File: src/rtl/kyber_enc_loader.sv
// rtl/kyber_enc_loader.sv - host-byte sequencer feeding kyber_pke_enc over readin/readin_ok.
// Optional s_last length checking is enabled by defining KYBER_LOADER_LEN_CHECK_EN.
module kyber_enc_loader #(
    parameter int K          = 3,
    parameter int IDX_W      = 16,
    parameter int FIFO_DEPTH = 4
) (
    input  logic             clk,
    input  logic             reset_n,
    input  logic             s_valid,
    output logic             s_ready,
    input  logic [7:0]       s_data,
    input  logic             s_last,
    output logic [3:0]       req_type,
    output logic [IDX_W-1:0] req_len,
    input  logic [3:0]       core_input_type,
    input  logic             core_readin_ok,
    input  logic             core_done,
    output logic             core_readin,
    output logic             core_full_in,
    output logic [3:0]       core_data_type,
    output logic [7:0]       core_din,
    output logic [IDX_W-1:0] core_in_index,
    output logic             load_done,
    output logic             enc_done,
    output logic             err_seq,
    output logic             err_len
);
    localparam int AW = $clog2(FIFO_DEPTH);
    localparam logic [IDX_W-1:0] LEN_EK = IDX_W'(384 * K + 32);
    localparam logic [IDX_W-1:0] LEN_32 = IDX_W'(32);
    localparam logic [IDX_W-1:0] ONE    = IDX_W'(1);
    localparam logic [AW:0]      PTR_ONE = (AW + 1)'(1);

    typedef enum logic [1:0] {
        IDLE = 2'd0,
        LOAD = 2'd1,
        WAIT = 2'd2
    } state_t;

    state_t state, state_nx;

    logic [3:0]       cur_type;
    logic [IDX_W-1:0] len;
    logic [IDX_W-1:0] len_m1;
    logic [IDX_W-1:0] new_len;
    logic [IDX_W-1:0] wr_cnt;
    logic [IDX_W-1:0] rd_cnt;
    logic [7:0]       mem [FIFO_DEPTH];
    logic [AW:0]      wr_ptr;
    logic [AW:0]      rd_ptr;
    logic             fifo_empty;
    logic             fifo_full;
    logic             type_ok;
    logic             in_load;
    logic             abort;
    logic             push;
    logic             pop;
    logic             at_last;
    logic             core_done_q;

    assign type_ok    = (core_input_type != 4'd0) && (core_input_type <= 4'd4);
    assign new_len    = (core_input_type == 4'd2) ? LEN_EK : LEN_32;
    assign len_m1     = len - ONE;

    // Extra pointer MSB distinguishes full from empty when the indices match.
    assign fifo_empty = (wr_ptr == rd_ptr);
    assign fifo_full  = (wr_ptr[AW-1:0] == rd_ptr[AW-1:0]) && (wr_ptr[AW] != rd_ptr[AW]);

    // A type change mid-load blocks both handshakes so nothing moves in the abort cycle.
    assign in_load    = (state == LOAD);
    assign abort      = in_load && (core_input_type != cur_type);

    assign s_ready     = in_load && !abort && !fifo_full && (wr_cnt < len);
    assign core_readin = in_load && !abort && !fifo_empty;
    assign push        = s_valid && s_ready;
    assign pop         = core_readin && core_readin_ok;
    assign at_last     = (rd_cnt == len_m1);

    assign core_full_in   = core_readin && at_last;
    assign core_din       = core_readin ? mem[rd_ptr[AW-1:0]] : 8'h00;
    assign core_in_index  = in_load ? rd_cnt : '0;
    assign core_data_type = (state != IDLE) ? cur_type : 4'd0;
    assign req_type       = (state != IDLE) ? cur_type : 4'd0;
    assign req_len        = (state != IDLE) ? len : '0;

    always_ff @(posedge clk or negedge reset_n) begin
        if (!reset_n) begin
            state <= IDLE;
        end else begin
            state <= state_nx;
        end
    end

    always_comb begin
        state_nx = state;
        case (state)
            IDLE: begin
                if (type_ok) begin
                    state_nx = LOAD;
                end
            end
            LOAD: begin
                if (abort) begin
                    state_nx = IDLE;
                end else if (pop && at_last) begin
                    state_nx = WAIT;
                end
            end
            WAIT: begin
                if (core_input_type != cur_type) begin
                    state_nx = IDLE;
                end
            end
            default: state_nx = IDLE;
        endcase
    end

    always_ff @(posedge clk) begin
        if (push) begin
            mem[wr_ptr[AW-1:0]] <= s_data;
        end
    end

    always_ff @(posedge clk or negedge reset_n) begin
        if (!reset_n) begin
            cur_type  <= 4'd0;
            len       <= '0;
            wr_cnt    <= '0;
            rd_cnt    <= '0;
            wr_ptr    <= '0;
            rd_ptr    <= '0;
            load_done <= 1'b0;
            err_seq   <= 1'b0;
        end else begin
            load_done <= 1'b0;
            case (state)
                IDLE: begin
                    if (type_ok) begin
                        cur_type <= core_input_type;
                        len      <= new_len;
                        wr_cnt   <= '0;
                        rd_cnt   <= '0;
                        wr_ptr   <= '0;
                        rd_ptr   <= '0;
                    end
                end
                LOAD: begin
                    if (abort) begin
                        err_seq <= 1'b1;
                        wr_cnt  <= '0;
                        rd_cnt  <= '0;
                        wr_ptr  <= '0;
                        rd_ptr  <= '0;
                    end else begin
                        if (push) begin
                            wr_ptr <= wr_ptr + PTR_ONE;
                            wr_cnt <= wr_cnt + ONE;
                        end
                        if (pop) begin
                            rd_ptr <= rd_ptr + PTR_ONE;
                            rd_cnt <= rd_cnt + ONE;
                            if (at_last) begin
                                load_done <= 1'b1;
                            end
                        end
                    end
                end
                default: ;
            endcase
        end
    end

    always_ff @(posedge clk or negedge reset_n) begin
        if (!reset_n) begin
            core_done_q <= 1'b0;
            enc_done    <= 1'b0;
        end else begin
            core_done_q <= core_done;
            enc_done    <= core_done && !core_done_q;
        end
    end

`ifdef KYBER_LOADER_LEN_CHECK_EN
    // The byte count stays authoritative; a misplaced s_last only raises the flag.
    always_ff @(posedge clk or negedge reset_n) begin
        if (!reset_n) begin
            err_len <= 1'b0;
        end else if (push && (s_last != (wr_cnt == len_m1))) begin
            err_len <= 1'b1;
        end
    end
`else
    logic unused_last;
    assign unused_last = s_last;
    assign err_len     = 1'b0;
`endif

endmodule

File: config.mk
export PLATFORM = asap7
export DESIGN_NAME = kyber_enc_loader
export DESIGN_NICKNAME = d
export VERILOG_FILES = /design/src/rtl/kyber_enc_loader.sv
export SDC_FILE = /design/constraint.sdc
export NUM_CORES = 1
export LEC_CHECK = 0
export BUFFER_PORTS_ARGS = -buffer_cell BUFx2_ASAP7_75t_R
export CAP_MARGIN = 20
export CELL_PAD_IN_SITES_DETAIL_PLACEMENT = 0
export CELL_PAD_IN_SITES_GLOBAL_PLACEMENT = 1
export CORE_MARGIN = 1.2
export CORE_UTILIZATION = 50
export CORNER = WC
export DETAILED_ROUTE_END_ITERATION = 8
export PLACE_DENSITY_LB_ADDON = 0.12
export REMOVE_ABC_BUFFERS = 1
export SLEW_MARGIN = 30
export SYNTH_ARGS = -nofsm -noshare
export SYNTH_HDL_FRONTEND = slang
export SYNTH_SLANG_ARGS = --single-unit
File: constraint.sdc
# times in ps, capacitances in fF
create_clock -name clk -period 820 [get_ports clk]
set_input_delay 41 -clock clk [delete_from_list [all_inputs] [get_ports clk]]
set_output_delay 41 -clock clk [all_outputs]
set_load 5 [all_outputs]
# [Word level (Yosys, flattened, before mapping)]
# Memory sizes are Yosys's and may differ from the RTL's.
# Index checks and enable logic that the tools add are counted.
[op_classes] n_addsub=5 magnitude_cmp=2 n_eq_ne=13 mux=30 reduce_logical=25
[op_table] operator="$mux W16" n=7
[op_table] operator="$pmux W16 S2" n=2
[op_table] operator="$add A16 B1 Y16 const B" n=2
[op_table] operator="$eq A16 B16 Y1" n=1
[op_table] operator="$lt A16 B16 Y1" n=1
[op_table] operator="$sub A16 B1 Y16 const B" n=1
[op_table] operator="$mux W3" n=5
[op_table] operator="$logic_and A1 B1 Y1" n=12
[op_table] operator="$pmux W3 S2" n=2
[op_table] operator="$mux W11" n=1
[op_table] operator="$ne A3 B1 Y1 const B" n=3
[op_table] operator="$reduce_and A3 Y1" n=3
[op_table] operator="$mux W2" n=4
[op_table] operator="$mux W8" n=1
[op_table] operator="$add A3 B1 Y3 const B" n=2
[op_table] operator="$mux W1" n=6
[op_table] operator="$pmux W2 S3" n=1
[op_table] operator="$eq A4 B2 Y1 const B" n=1
[op_table] operator="$le A4 B3 Y1 const B" n=1
[op_table] operator="$logic_not A1 Y1" n=4
[op_table] operator="$mux W4" n=1
[op_table] operator="$ne A2 B2 Y1 const B" n=2
[op_table] operator="$ne A4 B4 Y1" n=1
[op_table] operator="$reduce_and A2 Y1" n=2
[op_table] operator="other kinds (8)" n=9
[totals] regBits=64 ram_bits=32 in_bits=18 elab_cells=87 n_memories=1
[mem_list] memory="mem" words=4 word_bits=8 rd=1 rd_clocked_by_memory_dff=0 write_ports=1 line_no="49" source="logic [7:0] mem [FIFO_DEPTH];"

# [Depth between registers and ports, before layout]
# Gate-level depths: netlist of the first run.
[logic_depth] ltp_word=10 mapped_depth=8 depth_no_buf=5

# [Worst setup path after synthesis of the first run]
# No wires, ideal clock.
[synth_path] kind="register to register" from="register state[0]" to="memory mem[1][0]" arrival_time_ps=435.0 required_time_ps=791.7 path_slack_ps=356.7 stages_incl_launch_ff=8 n_path_buf=2 synth_period_minus_slack_ps=463.3 cell_sequence="DFFASRHQNx1 -> INVx1 -> BUFx2 -> AND2x2 -> AND3x2 -> BUFx3 -> AND3x2 -> OA21x2"
[synth_via] elab_chain_len=9
[synth_lines] item="start: declaration" line_no="41" source="state_t state, state_nx;"
[synth_lines] item="start signal: assignment" line_no="91" source="state <= state_nx;"
[synth_lines] item="$eq A2 B1 Y1 (*)" line_no="71" source="assign in_load = (state == LOAD);"
[synth_lines] item="$logic_and A1 B1 Y1" line_no="72" source="assign abort = in_load && (core_input_type != cur_type);"
[synth_lines] item="$logic_not A1 Y1" line_no="74" source="assign s_ready = in_load && !abort && !fifo_full && (wr_cnt < len);"
[synth_lines] item="$logic_and A1 B1 Y1 (*) (3 in a row)" line_no="74"
[synth_lines] item="$logic_and A1 B1 Y1 (*)" line_no="76" source="assign push = s_valid && s_ready;"
[synth_lines] item="$mux W1 (*)" line_no="120" source="if (push) begin"
[synth_lines] item="$mux W1 (implied by the code) (*)" line_no="121" source="mem[wr_ptr[AW-1:0]] <= s_data;"
[synth_lines] item="end: declaration" line_no="49"
# Mark *: on every way between the ends. The rest lies on a longest branch, timed or not.

# [Worst setup path in the final report of the first run]
[layout_path] from="register len[7]" to="output port s_ready"
[layout_via] elab_chain_len=2
[layout_lines] item="start: declaration" line_no="44" source="logic [IDX_W-1:0] len;"
[layout_lines] item="start signal: assignment" line_no="141" source="len <= new_len;"
[layout_lines] item="$lt A16 B16 Y1" line_no="74"
[layout_lines] item="$logic_and A1 B1 Y1" line_no="74"
[layout_lines] item="end: declaration" line_no="11" source="output logic s_ready,"
# Every way passes these cells.

==> flow_metrics.py, run 1 <==
metrics = {
    "status": {
        "status": "completed",
    },
    "critical_path": {
        "crit_buf_inv": 3,
        "path_class": "reg2out",
        "crit_arrival_ps": 626,
        "timing.rr.start": "len[7]",
        "critical_path.max_stage_delay_ps": 165,
        "critPathRequiredTime_ps": 779,
        "worstRegToRegCells": 5,
        "cp-start-kind": "flip-flop",
        "cp_slowest_cell": "DFFASRHQNx1",
        "ff2ff_setup_slack_ps": 249,
        "cpMostUsedCell": "BUFx2",
        "worst_setup_path_end_kind": "output pin",
        "cp_max_fo": 34,
        "r2r_end": "wr_ptr[1]",
        "cp_cell_sequence": "INVx1, AO32x1, NAND3x1, BUFx2, NOR2x1, BUFx2",
        "path_delay_family": "buffers and inverters",
    },
    "floorplanning": {
        "num_rows": 45,
        "dieWidth_um": 14.7,
        "dieArea_um2": 217,
        "fp.coreArea_um2": 149,
        "die_y_um": 14.7,
        "ios": 73,
        "initial_core_util_pct": 51.0,
    },
    "route": {
        "viasPerCell": 7.38,
        "drtIter0Drc": 129,
        "via_count": 5674,
        "ant_nets": 0,
        "drt-total-wl_um": 1600,
        "drt_first_pass_iters": 4,
        "post_drt_wl_per_cell_um": 2.08,
        "drc": 0,
    },
    "sta": {
        "rsz0062_at_grt": "no",
        "maxSlewHeadroom_pct": 38.7,
        "hold_violations": 0,
        "worst_pin_slew_ps": 196,
        "max_freq_ghz": 1.50,
        "finalCriticalPeriod_ps": 667,
        "report.final.slew_viol_count": 0,
        "setup_viol": 0,
        "fin_crit_sh_pct": 81.4,
        "clock_skew_ps": 6.86,
        "fin_setup_tns_ps": 0,
    },
    "global_route": {
        "grt_overflow_total": 0,
        "gr-usage-all-layers_pct": 9.10,
        "grt_pass1_wl_um": 2530,
        "grt_start_max_net_pins": 35,
        "first_global_vias": 5292,
    },
    "clocking": {
        "clk_pin_slew_ps": 41,
        "cts_buffers": 9,
        "clock_latency_ps": 96,
        "clock-root-buffer": "BUFx4",
        "htree_levels": 3,
        "ctsHoldBuffers": 9,
        "cts_tree": "done",
        "post_cts_resized": 0,
        "cts.sinks": 82,
        "cts_setup_buffers": 0,
        "max-clock-path-buffers": 2,
    },
    "power": {
        "power_density_nw_per_um2": 2630,
        "vdd_drop_max_mv": 0.969,
        "p_comb_share_pct": 30.8,
        "intPower_w": 0.000139,
        "switchingPower_w": 0.0000804,
        "pwr-share-seq_pct": 43.0,
        "p_total_w": 0.000220,
        "p_sw_share_pct": 36.6,
        "pwr-share-clk_pct": 26.2,
        "p_leak_nw": 977,
    },
    "layout": {
        "diodes": 0,
        "fillers": 851,
        "syn2layout_area_growth_pct": 10.2,
        "layout_common_cells": "INVx1 (76), BUFx2 (72), DFFASRHQNx1 (50), TIEHIx1 (50), OA21x2 (47)",
        "drive_gt1_share_pct": 31.7,
        "nets": 692,
        "final_common_cell": "INVx1",
    },
    "min_path": {
        "hold_path.class": "in2reg",
        "hold_depth": 3,
        "hp-start": "core_readin_ok",
        "holdPathEnd": "load_done",
    },
    "yosys": {
        "ys.flop_type": "DFFASRHQNx1",
        "yosys-top-cells-area": "DFFASRHQNx1 (25%), DFFHQNx1 (12%), OA21x2 (6.3%), OR4x1 (5.9%), NOR2x1 (4.8%)",
        "yosys_warnings": 1,
        "syn_area_um2": 75.9,
        "syn_area_per_cell_um2": 0.130,
        "syn-instance-count": 585,
        "synth_top_area_cell": "DFFASRHQNx1",
        "synth-async-reset-ratio_pct": 61.0,
        "synth.yosys.seq_area_share_pct": 37.3,
        "synth_cell_type_count": 43,
        "ys_seq_elements": 82,
        "synth_top_area_share_pct": 25.0,
    },
    "place": {
        "gp_congestion": 0.547,
        "dpl.hpwl_um": 1090,
        "port_buffers": 57,
    },
    "flow_run": {
        "cap_viol_max_count": 0,
    },
}
[per-stage QoR]
step	area (um^2)	hold WS (ps)	setup WS [ps]	instances	util (%)
final	83.6	3.51	153	769	56.2
after global routing	83.6	0.00207	121	769	56.2
after CTS	82.9	1.65	145	764	55.7
after detailed placement	80.6	50.5	259	739	54.1
after global placement	80.4	49.6	249	736	54.0
after floorplan	73.2	12.8	154	584	-
[sequential cells by signal (all words and copies together), names as in the netlist]
name / count
cur_type: 4
mem: 32
load_done: 1
len: 2
state: 2
enc_done: 1
rd_cnt: 16
wr_cnt: 16
wr_ptr: 3
rd_ptr: 3
err_seq: 1
core_done_q: 1
[cell usage after synthesis (6+ instances only)]
cell         instances
AO21x1              24
OR3x1                9
INVx1               76
NAND2x1             25
BUFx3                9
DFFHQNx1            32
OA211x2             22
OA21x2              47
XOR2x2               7
AND2x2              20
AOI21x1              7
AND5x1              11
AND3x1              23
DFFASRHQNx1         50
AO221x1              9
NOR2x1              42
OR4x1               44
BUFx2               46
BUFx6f               6
AND4x1              19
[layer usage]
metal,wire (um),GRT usage (%),up-vias
M7,0,0,-
M3,807,19.0,312
M4,144,2.12,56
M5,53,2.97,0
M1,-,-,2139
M6,0,0,0
M2,597,20.1,3167
[final cells by class]
type                       count  area (um^2)  share of cell area (%)
tie                           64         2.80                    3.35
clock buffer                  10         1.12                    1.34
sequential                    82         28.3                    33.8
inverter                      76         3.32                    3.97
multi-input combinational    362         38.8                    46.4
clock inverter                 6        0.525                   0.628
timing repair buffer          79         6.15                    7.36
tap                           90         2.62                    3.14
[power by group through the flow]
stage | Sequential [W] | Combinational (W) | Clock [W]
floorplan | 0.0000982 | 0.0000520 | 0
finish | 0.0000945 | 0.0000678 | 0.0000575
CTS | 0.0000946 | 0.0000660 | 0.0000584
global placement | 0.0000972 | 0.0000644 | 0
detailed placement | 0.0000974 | 0.0000652 | 0
global route | 0.0000953 | 0.0000712 | 0.0000615
[worst max-delay path by stage]
| stage | from | endpoint | cells after the start |
|---|---|---|---|
| after floorplan | rd_ptr[1] | s_ready | 4 |
| after global placement | state[0] | rd_cnt[14] | 5 |
| after detailed placement | len[7] | wr_ptr[2] | 5 |
| after CTS | len[7] | s_ready | 6 |
| after global routing | len[7] | s_ready | 6 |
| final | len[7] | s_ready | 6 |
[cells by family after synthesis]
group	Yosys count	share of synthesized area (%)
and+or+nand+nor	216	27.7
AOI/OAI and AO/OA	133	20.6
xor gates and xnor gates	13	2.82
other	2	0.115
DFF	82	37.3
buffers and inverters	139	11.5
[worst reg2reg max path: cells and delay by family (launching register included)]
family                 cells  stage delay (ps)
and+or+nand+nor            2              191
DFF                        1              164
AOI/OAI and AO/OA          2              119
buffers and inverters      1               68
No activity file was read; power rests on OpenSTA's default activity.
==> inputs of run 2 (changes only) <==
--- a/config.mk
+++ b/config.mk
@@ -10,7 +10,7 @@
 export CELL_PAD_IN_SITES_DETAIL_PLACEMENT = 0
 export CELL_PAD_IN_SITES_GLOBAL_PLACEMENT = 1
 export CORE_MARGIN = 1.2
-export CORE_UTILIZATION = 50
+export CORE_UTILIZATION = 42
 export CORNER = WC
 export DETAILED_ROUTE_END_ITERATION = 8
 export PLACE_DENSITY_LB_ADDON = 0.12
==> constraint.sdc (replaced) <==
# times in ps, capacitances in fF
create_clock -name clk -period 545 [get_ports clk]
set_input_delay 27.25 -clock clk [delete_from_list [all_inputs] [get_ports clk]]
set_output_delay 27.25 -clock clk [all_outputs]
set_load 5 [all_outputs]
==> run 2 against run 1 <==
Final area is 4.5% higher. Count of clock-buffer cells in the layout is 2 higher. Wire length is 6.6% higher. Combinational power is 67% higher. Sequential cell count stayed put. Die area is 16% higher. Sequential power is 44% higher. Core utilization is 6.8 points lower. Critical path depth stayed put. Critical path type is now reg2reg. Largest power group unchanged.
==> flow_metrics.py, run 2 (synthesis gave the netlist of run 1 again) <==
metrics = {
    "power": {
        "p_sw_share_pct": 35.1,
        "switchingPower_w": 0.000122,
        "pwr-share-seq_pct": 39.3,
        "p_leak_nw": 1060,
        "pwr-share-clk_pct": 28.0,
        "power_density_nw_per_um2": 3960,
        "intPower_w": 0.000224,
        "p_comb_share_pct": 32.7,
        "vdd_drop_max_mv": 1.47,
    },
    "floorplanning": {
        "num_rows": 49,
        "die_y_um": 15.8,
        "ios": 73,
        "dieWidth_um": 15.8,
        "dieArea_um2": 251,
        "initial_core_util_pct": 42.8,
        "fp.coreArea_um2": 177,
    },
    "layout": {
        "final_common_cell": "BUFx2",
        "multi_input_area_um2": 39.0,
        "fillers": 973,
        "diodes": 0,
        "largest_reg_flops": 32,
        "layout_common_cells": "BUFx2 (110), INVx1 (76), DFFASRHQNx1 (50), TIEHIx1 (50), OA21x2 (47)",
        "fin_cells": 818,
        "seq_area_um2": 28.3,
        "drive_gt1_share_pct": 36.0,
        "syn2layout_area_growth_pct": 15.1,
        "nets": 733,
        "fin_util_pct": 49.3,
    },
    "critical_path": {
        "cp_cell_sequence": "BUFx2, XNOR2x1, OR4x2, OR3x2, OR4x1, OA21x2",
        "cp-start-kind": "flip-flop",
        "critical_path.max_stage_delay_ps": 117,
        "path_class": "reg2reg",
        "cp.depth": 6,
        "cp_slowest_cell": "OR3x2",
        "critPathRequiredTime_ps": 638,
        "worst_setup_path_end_kind": "flip-flop",
        "crit_buf_inv": 1,
        "crit_arrival_ps": 614,
        "worstRegToRegCells": 6,
        "path_delay_family": "simple AND/OR/NAND/NOR gates",
        "cp_max_fo": 33,
    },
    "sta": {
        "max_freq_ghz": 1.92,
        "maxSlewHeadroom_pct": 38.7,
        "finalCriticalPeriod_ps": 521,
        "setup_viol": 0,
        "fin_crit_sh_pct": 95.5,
        "hold_violations": 0,
        "worst_pin_slew_ps": 196,
        "rsz0062_at_grt": "no",
        "whs_ps": 3.84,
        "clock_skew_ps": 7.29,
        "report.final.slew_viol_count": 0,
    },
    "flow_run": {
        "cap_viol_max_count": 0,
    },
    "min_path": {
        "hold_path.class": "in2reg",
        "hold_depth": 3,
    },
    "route": {
        "viasPerCell": 7.06,
        "drtIter0Drc": 142,
        "ant_nets": 0,
        "drc": 0,
        "drt-total-wl_um": 1710,
        "routed-wl-m4_um": 125,
        "post_drt_wl_per_cell_um": 2.09,
        "via_count": 5772,
        "drt_first_pass_iters": 4,
        "wl_m3_um": 852,
        "m2_length_um": 672,
    },
    "clocking": {
        "max-clock-path-buffers": 2,
        "cts_tree": "done",
        "clock_latency_ps": 95,
        "cts_buffers": 9,
        "htree_levels": 3,
        "cts.sinks": 82,
        "clk_pin_slew_ps": 43,
        "clock-root-buffer": "BUFx4",
    },
    "global_route": {
        "first_global_vias": 5343,
        "grt_overflow_total": 0,
        "gr-usage-all-layers_pct": 8.30,
        "grt_pass1_wl_um": 2660,
        "grt_start_max_net_pins": 35,
    },
    "place": {
        "dpl.hpwl_um": 1170,
        "port_buffers": 57,
        "gp_congestion": 0.549,
        "place_inst": 768,
    },
    "status": {
        "status": "completed",
    },
}
-- run 2: tightest hold or removal path, cell delays in order --
cell	delay [ps]
BUFx2	25
OR4x1	23
OA21x2	25
-- run 2: path summary, 6_finish.rpt --
kind	from	endpoint	slack [ps]
max	cur_type[0]	mem[3][6]	24
min	s_data[4]	mem[1][4]	4
max reg2reg	cur_type[0]	mem[3][6]	24
min reg2reg	wr_cnt[12]	wr_cnt[12]	88
max in group asynchronous	reset_n	wr_cnt[2]	472
min in group asynchronous	reset_n	enc_done	18
-- run 2: stage by stage --
stage	power, W	setup TNS, ps	cell area, um^2	setup slack, ps
CTS	0.000345	0	85.8	4.97
finish	0.000346	0	87.4	24.3
detailed placement	0.000248	0	82.4	28.0
global placement	0.000247	0	82.4	32.7
global route	0.000359	0	87.4	1.17
floorplan	0.000226	-5015	73.2	-108
-- run 2: layout make-up --
type                       instances  area share, %
multi-input combinational        362           44.6
sequential                        82           32.4
timing repair buffer             120           10.6
inverter                          76           3.80
tap                               98           3.27
tie                               64           3.20
clock buffer                      12           1.77
clock inverter                     4          0.434
-- run 2: power by group through the flow --
stage	Clock, W	Combinational (W)	Sequential (W)
after floorplan	0	0.0000779	0.000148
after global placement	0	0.000105	0.000142
after detailed placement	0	0.000106	0.000142
after CTS	0.0000989	0.000110	0.000136
after global routing	0.000103	0.000119	0.000137
final	0.0000970	0.000113	0.000136
-- run 2: repair_timing --
action                                 in CTS  in global routing
setup buffers                               6                 10
endpoints found under the hold margin      28                  6
setup endpoints to repair                  11                 10
pin swaps                                   1                  0
resized for setup                           9                  7
hold buffers                               12                  4
-- run 2: routing by layer --
metal / GRT usage [%] / share of wire [%]
M7: 0 / 0
M6: 0 / 0
M5: 2.66 / 3.4
M4: 1.71 / 7.3
M3: 17.3 / 50
M2: 18.7 / 39
==> inputs of run 3 (changes only) <==
--- a/config.mk
+++ b/config.mk
@@ -5,15 +5,16 @@
 export SDC_FILE = /design/constraint.sdc
 export NUM_CORES = 1
 export LEC_CHECK = 0
+export ABC_AREA = 0
 export BUFFER_PORTS_ARGS = -buffer_cell BUFx2_ASAP7_75t_R
 export CAP_MARGIN = 20
 export CELL_PAD_IN_SITES_DETAIL_PLACEMENT = 0
 export CELL_PAD_IN_SITES_GLOBAL_PLACEMENT = 1
 export CORE_MARGIN = 1.2
-export CORE_UTILIZATION = 42
+export CORE_UTILIZATION = 47
 export CORNER = WC
 export DETAILED_ROUTE_END_ITERATION = 8
-export PLACE_DENSITY_LB_ADDON = 0.12
+export PLACE_DENSITY = 0.79
 export REMOVE_ABC_BUFFERS = 1
 export SLEW_MARGIN = 30
 export SYNTH_ARGS = -nofsm -noshare
==> constraint.sdc (replaced) <==
# times in ps, capacitances in fF
create_clock -name clk -period 570 [get_ports clk]
set_input_delay 28.5 -clock clk [delete_from_list [all_inputs] [get_ports clk]]
set_output_delay 28.5 -clock clk [all_outputs]
set_load 5 [all_outputs]
==> run 3 against run 2 <==
Hold slack better by 2.8 ps. Non-clock buffer count is 16 lower. Global-route usage is 0.64 points higher. Core utilization is 5.3 points higher. Wire length is 2.0% lower. Count of clock-buffer cells in the layout stayed put. Die area is 9.1% lower. Sequential power is 4% lower.
==> flow_metrics.py, run 3 (synthesis gave the netlist of run 1 again) <==
metrics = {
    "layout": {
        "drive_gt1_share_pct": 34.1,
        "fin_util_pct": 54.7,
        "diodes": 0,
        "largest_reg_flops": 32,
        "final_common_cell": "BUFx2",
        "fillers": 835,
        "layout_common_cells": "BUFx2 (97), INVx1 (76), DFFASRHQNx1 (50), TIEHIx1 (50), OA21x2 (47)",
        "nets": 717,
        "syn2layout_area_growth_pct": 13.0,
    },
    "clocking": {
        "cts_tree": "done",
        "clk_pin_slew_ps": 39,
        "cts_buffers": 9,
        "cts.sinks": 82,
        "clock-root-buffer": "BUFx4",
        "clock_latency_ps": 96,
        "htree_levels": 3,
        "max-clock-path-buffers": 2,
    },
    "floorplanning": {
        "dieWidth_um": 15.1,
        "initial_core_util_pct": 48.4,
        "num_rows": 46,
        "die_y_um": 15.1,
        "dieArea_um2": 228,
        "ios": 73,
        "fp.coreArea_um2": 157,
    },
    "min_path": {
        "hold_path.class": "in2reg",
    },
    "sta": {
        "fin_setup_tns_ps": 0,
        "worst_pin_slew_ps": 200,
        "whs_ps": 6.59,
        "setup_viol": 0,
        "rsz0062_at_grt": "no",
        "max_freq_ghz": 1.82,
        "maxSlewHeadroom_pct": 37.6,
        "setup_ws_ps": 21.7,
        "clock_skew_ps": 7.98,
        "fin_crit_sh_pct": 96.2,
        "hold_violations": 0,
        "report.final.slew_viol_count": 0,
        "finalCriticalPeriod_ps": 548,
    },
    "critical_path": {
        "worst_setup_path_end_kind": "output pin",
        "crit_arrival_ps": 520,
        "cp-start-kind": "flip-flop",
        "cp_max_fo": 9,
        "critPathRequiredTime_ps": 542,
        "path_class": "reg2out",
    },
    "global_route": {
        "first_global_vias": 5176,
        "grt_start_max_net_pins": 35,
        "gr-usage-all-layers_pct": 8.94,
        "grt_pass1_wl_um": 2640,
        "grt_overflow_total": 0,
    },
    "place": {
        "dpl_worst_slack_ps": 57.8,
        "dpl.hpwl_um": 1150,
        "port_buffers": 57,
        "gp_congestion": 0.572,
    },
    "power": {
        "power_density_nw_per_um2": 3810,
        "p_leak_nw": 1020,
        "vdd_drop_max_mv": 1.28,
    },
    "route": {
        "drt-total-wl_um": 1670,
        "drc": 0,
        "drtIter0Drc": 153,
        "viasPerCell": 7.32,
        "drt_first_pass_iters": 4,
        "ant_nets": 0,
        "post_drt_wl_per_cell_um": 2.10,
        "via_count": 5825,
    },
    "status": {
        "status": "completed",
    },
    "flow_run": {
        "cap_viol_max_count": 0,
    },
}
==> run 3: critical path: stages, from the launching register on <==
cell and delay, ps:
DFFASRHQNx1 105, XOR2x2 58, AND4x1 65, AND3x1 66, BUFx4f 50, OA21x2 37
BUFx2 41
==> run 3: power by group <==
part	switching [W]	internal [W]	leakage [nW]
clock network	0.0000476	0.0000413	31.6
registers	0.00000858	0.000122	179
logic	0.0000586	0.0000478	809
total	0.000115	0.000211	1020
==> run 3: layer usage <==
metal | GRT usage (%) | vias up | wire length, um
M1 | - | 2186 | -
M2 | 19.7 | 3219 | 622
M3 | 18.7 | 360 | 856
M4 | 2.09 | 60 | 141
M5 | 2.90 | 0 | 52
M6 | 0 | 0 | 0
M7 | 0 | - | 0
==> run 3: final cells by class <==
| cell class | count | area (um^2) | area share [%] |
|---|---|---|---|
| clock buffers | 12 | 1.50 | 1.75 |
| well taps | 92 | 2.68 | 3.13 |
| multi-input cells | 362 | 38.8 | 45.2 |
| tie cells | 64 | 2.80 | 3.26 |
| flip-flops and latches | 82 | 28.3 | 33.0 |
| clock inverters | 4 | 0.321 | 0.374 |
| repair buffers | 104 | 8.05 | 9.38 |
| inverters | 76 | 3.32 | 3.88 |
==> run 3: stage by stage <==
stage / power, W / instance area, um^2 / std cells
global route: 0.000337 / 85.8 / 796
global placement: 0.000234 / 81.4 / 751
CTS: 0.000325 / 84.5 / 784
floorplan: 0.000216 / 73.2 / 584
detailed placement: 0.000236 / 81.4 / 751
finish: 0.000327 / 85.8 / 796
==> run 3: worst paths after layout <==
| check | startpoint | end | slack (ps) | cells after the start |
|---|---|---|---|---|
| max | cur_type[0] | core_din[0] | 22 | 6 |
| min | s_data[6] | mem[1][6] | 7 | 3 |
| max reg2reg | cur_type[0] | rd_ptr[0] | 39 | 7 |
| min reg2reg | wr_cnt[12] | wr_cnt[12] | 88 | 1 |
| max in group asynchronous | reset_n | wr_cnt[7] | 431 | 7 |
| min in group asynchronous | reset_n | rd_cnt[4] | 17 | 5 |
==> run 3: timing repair <==
action | CTS | global route
hold buffers | 10 | 4
resized for setup | 1 | 3
pin swaps | 1 | 0
endpoints found under the hold margin | 38 | 6
setup endpoints to repair | 9 | 4
setup buffers | 7 | 4
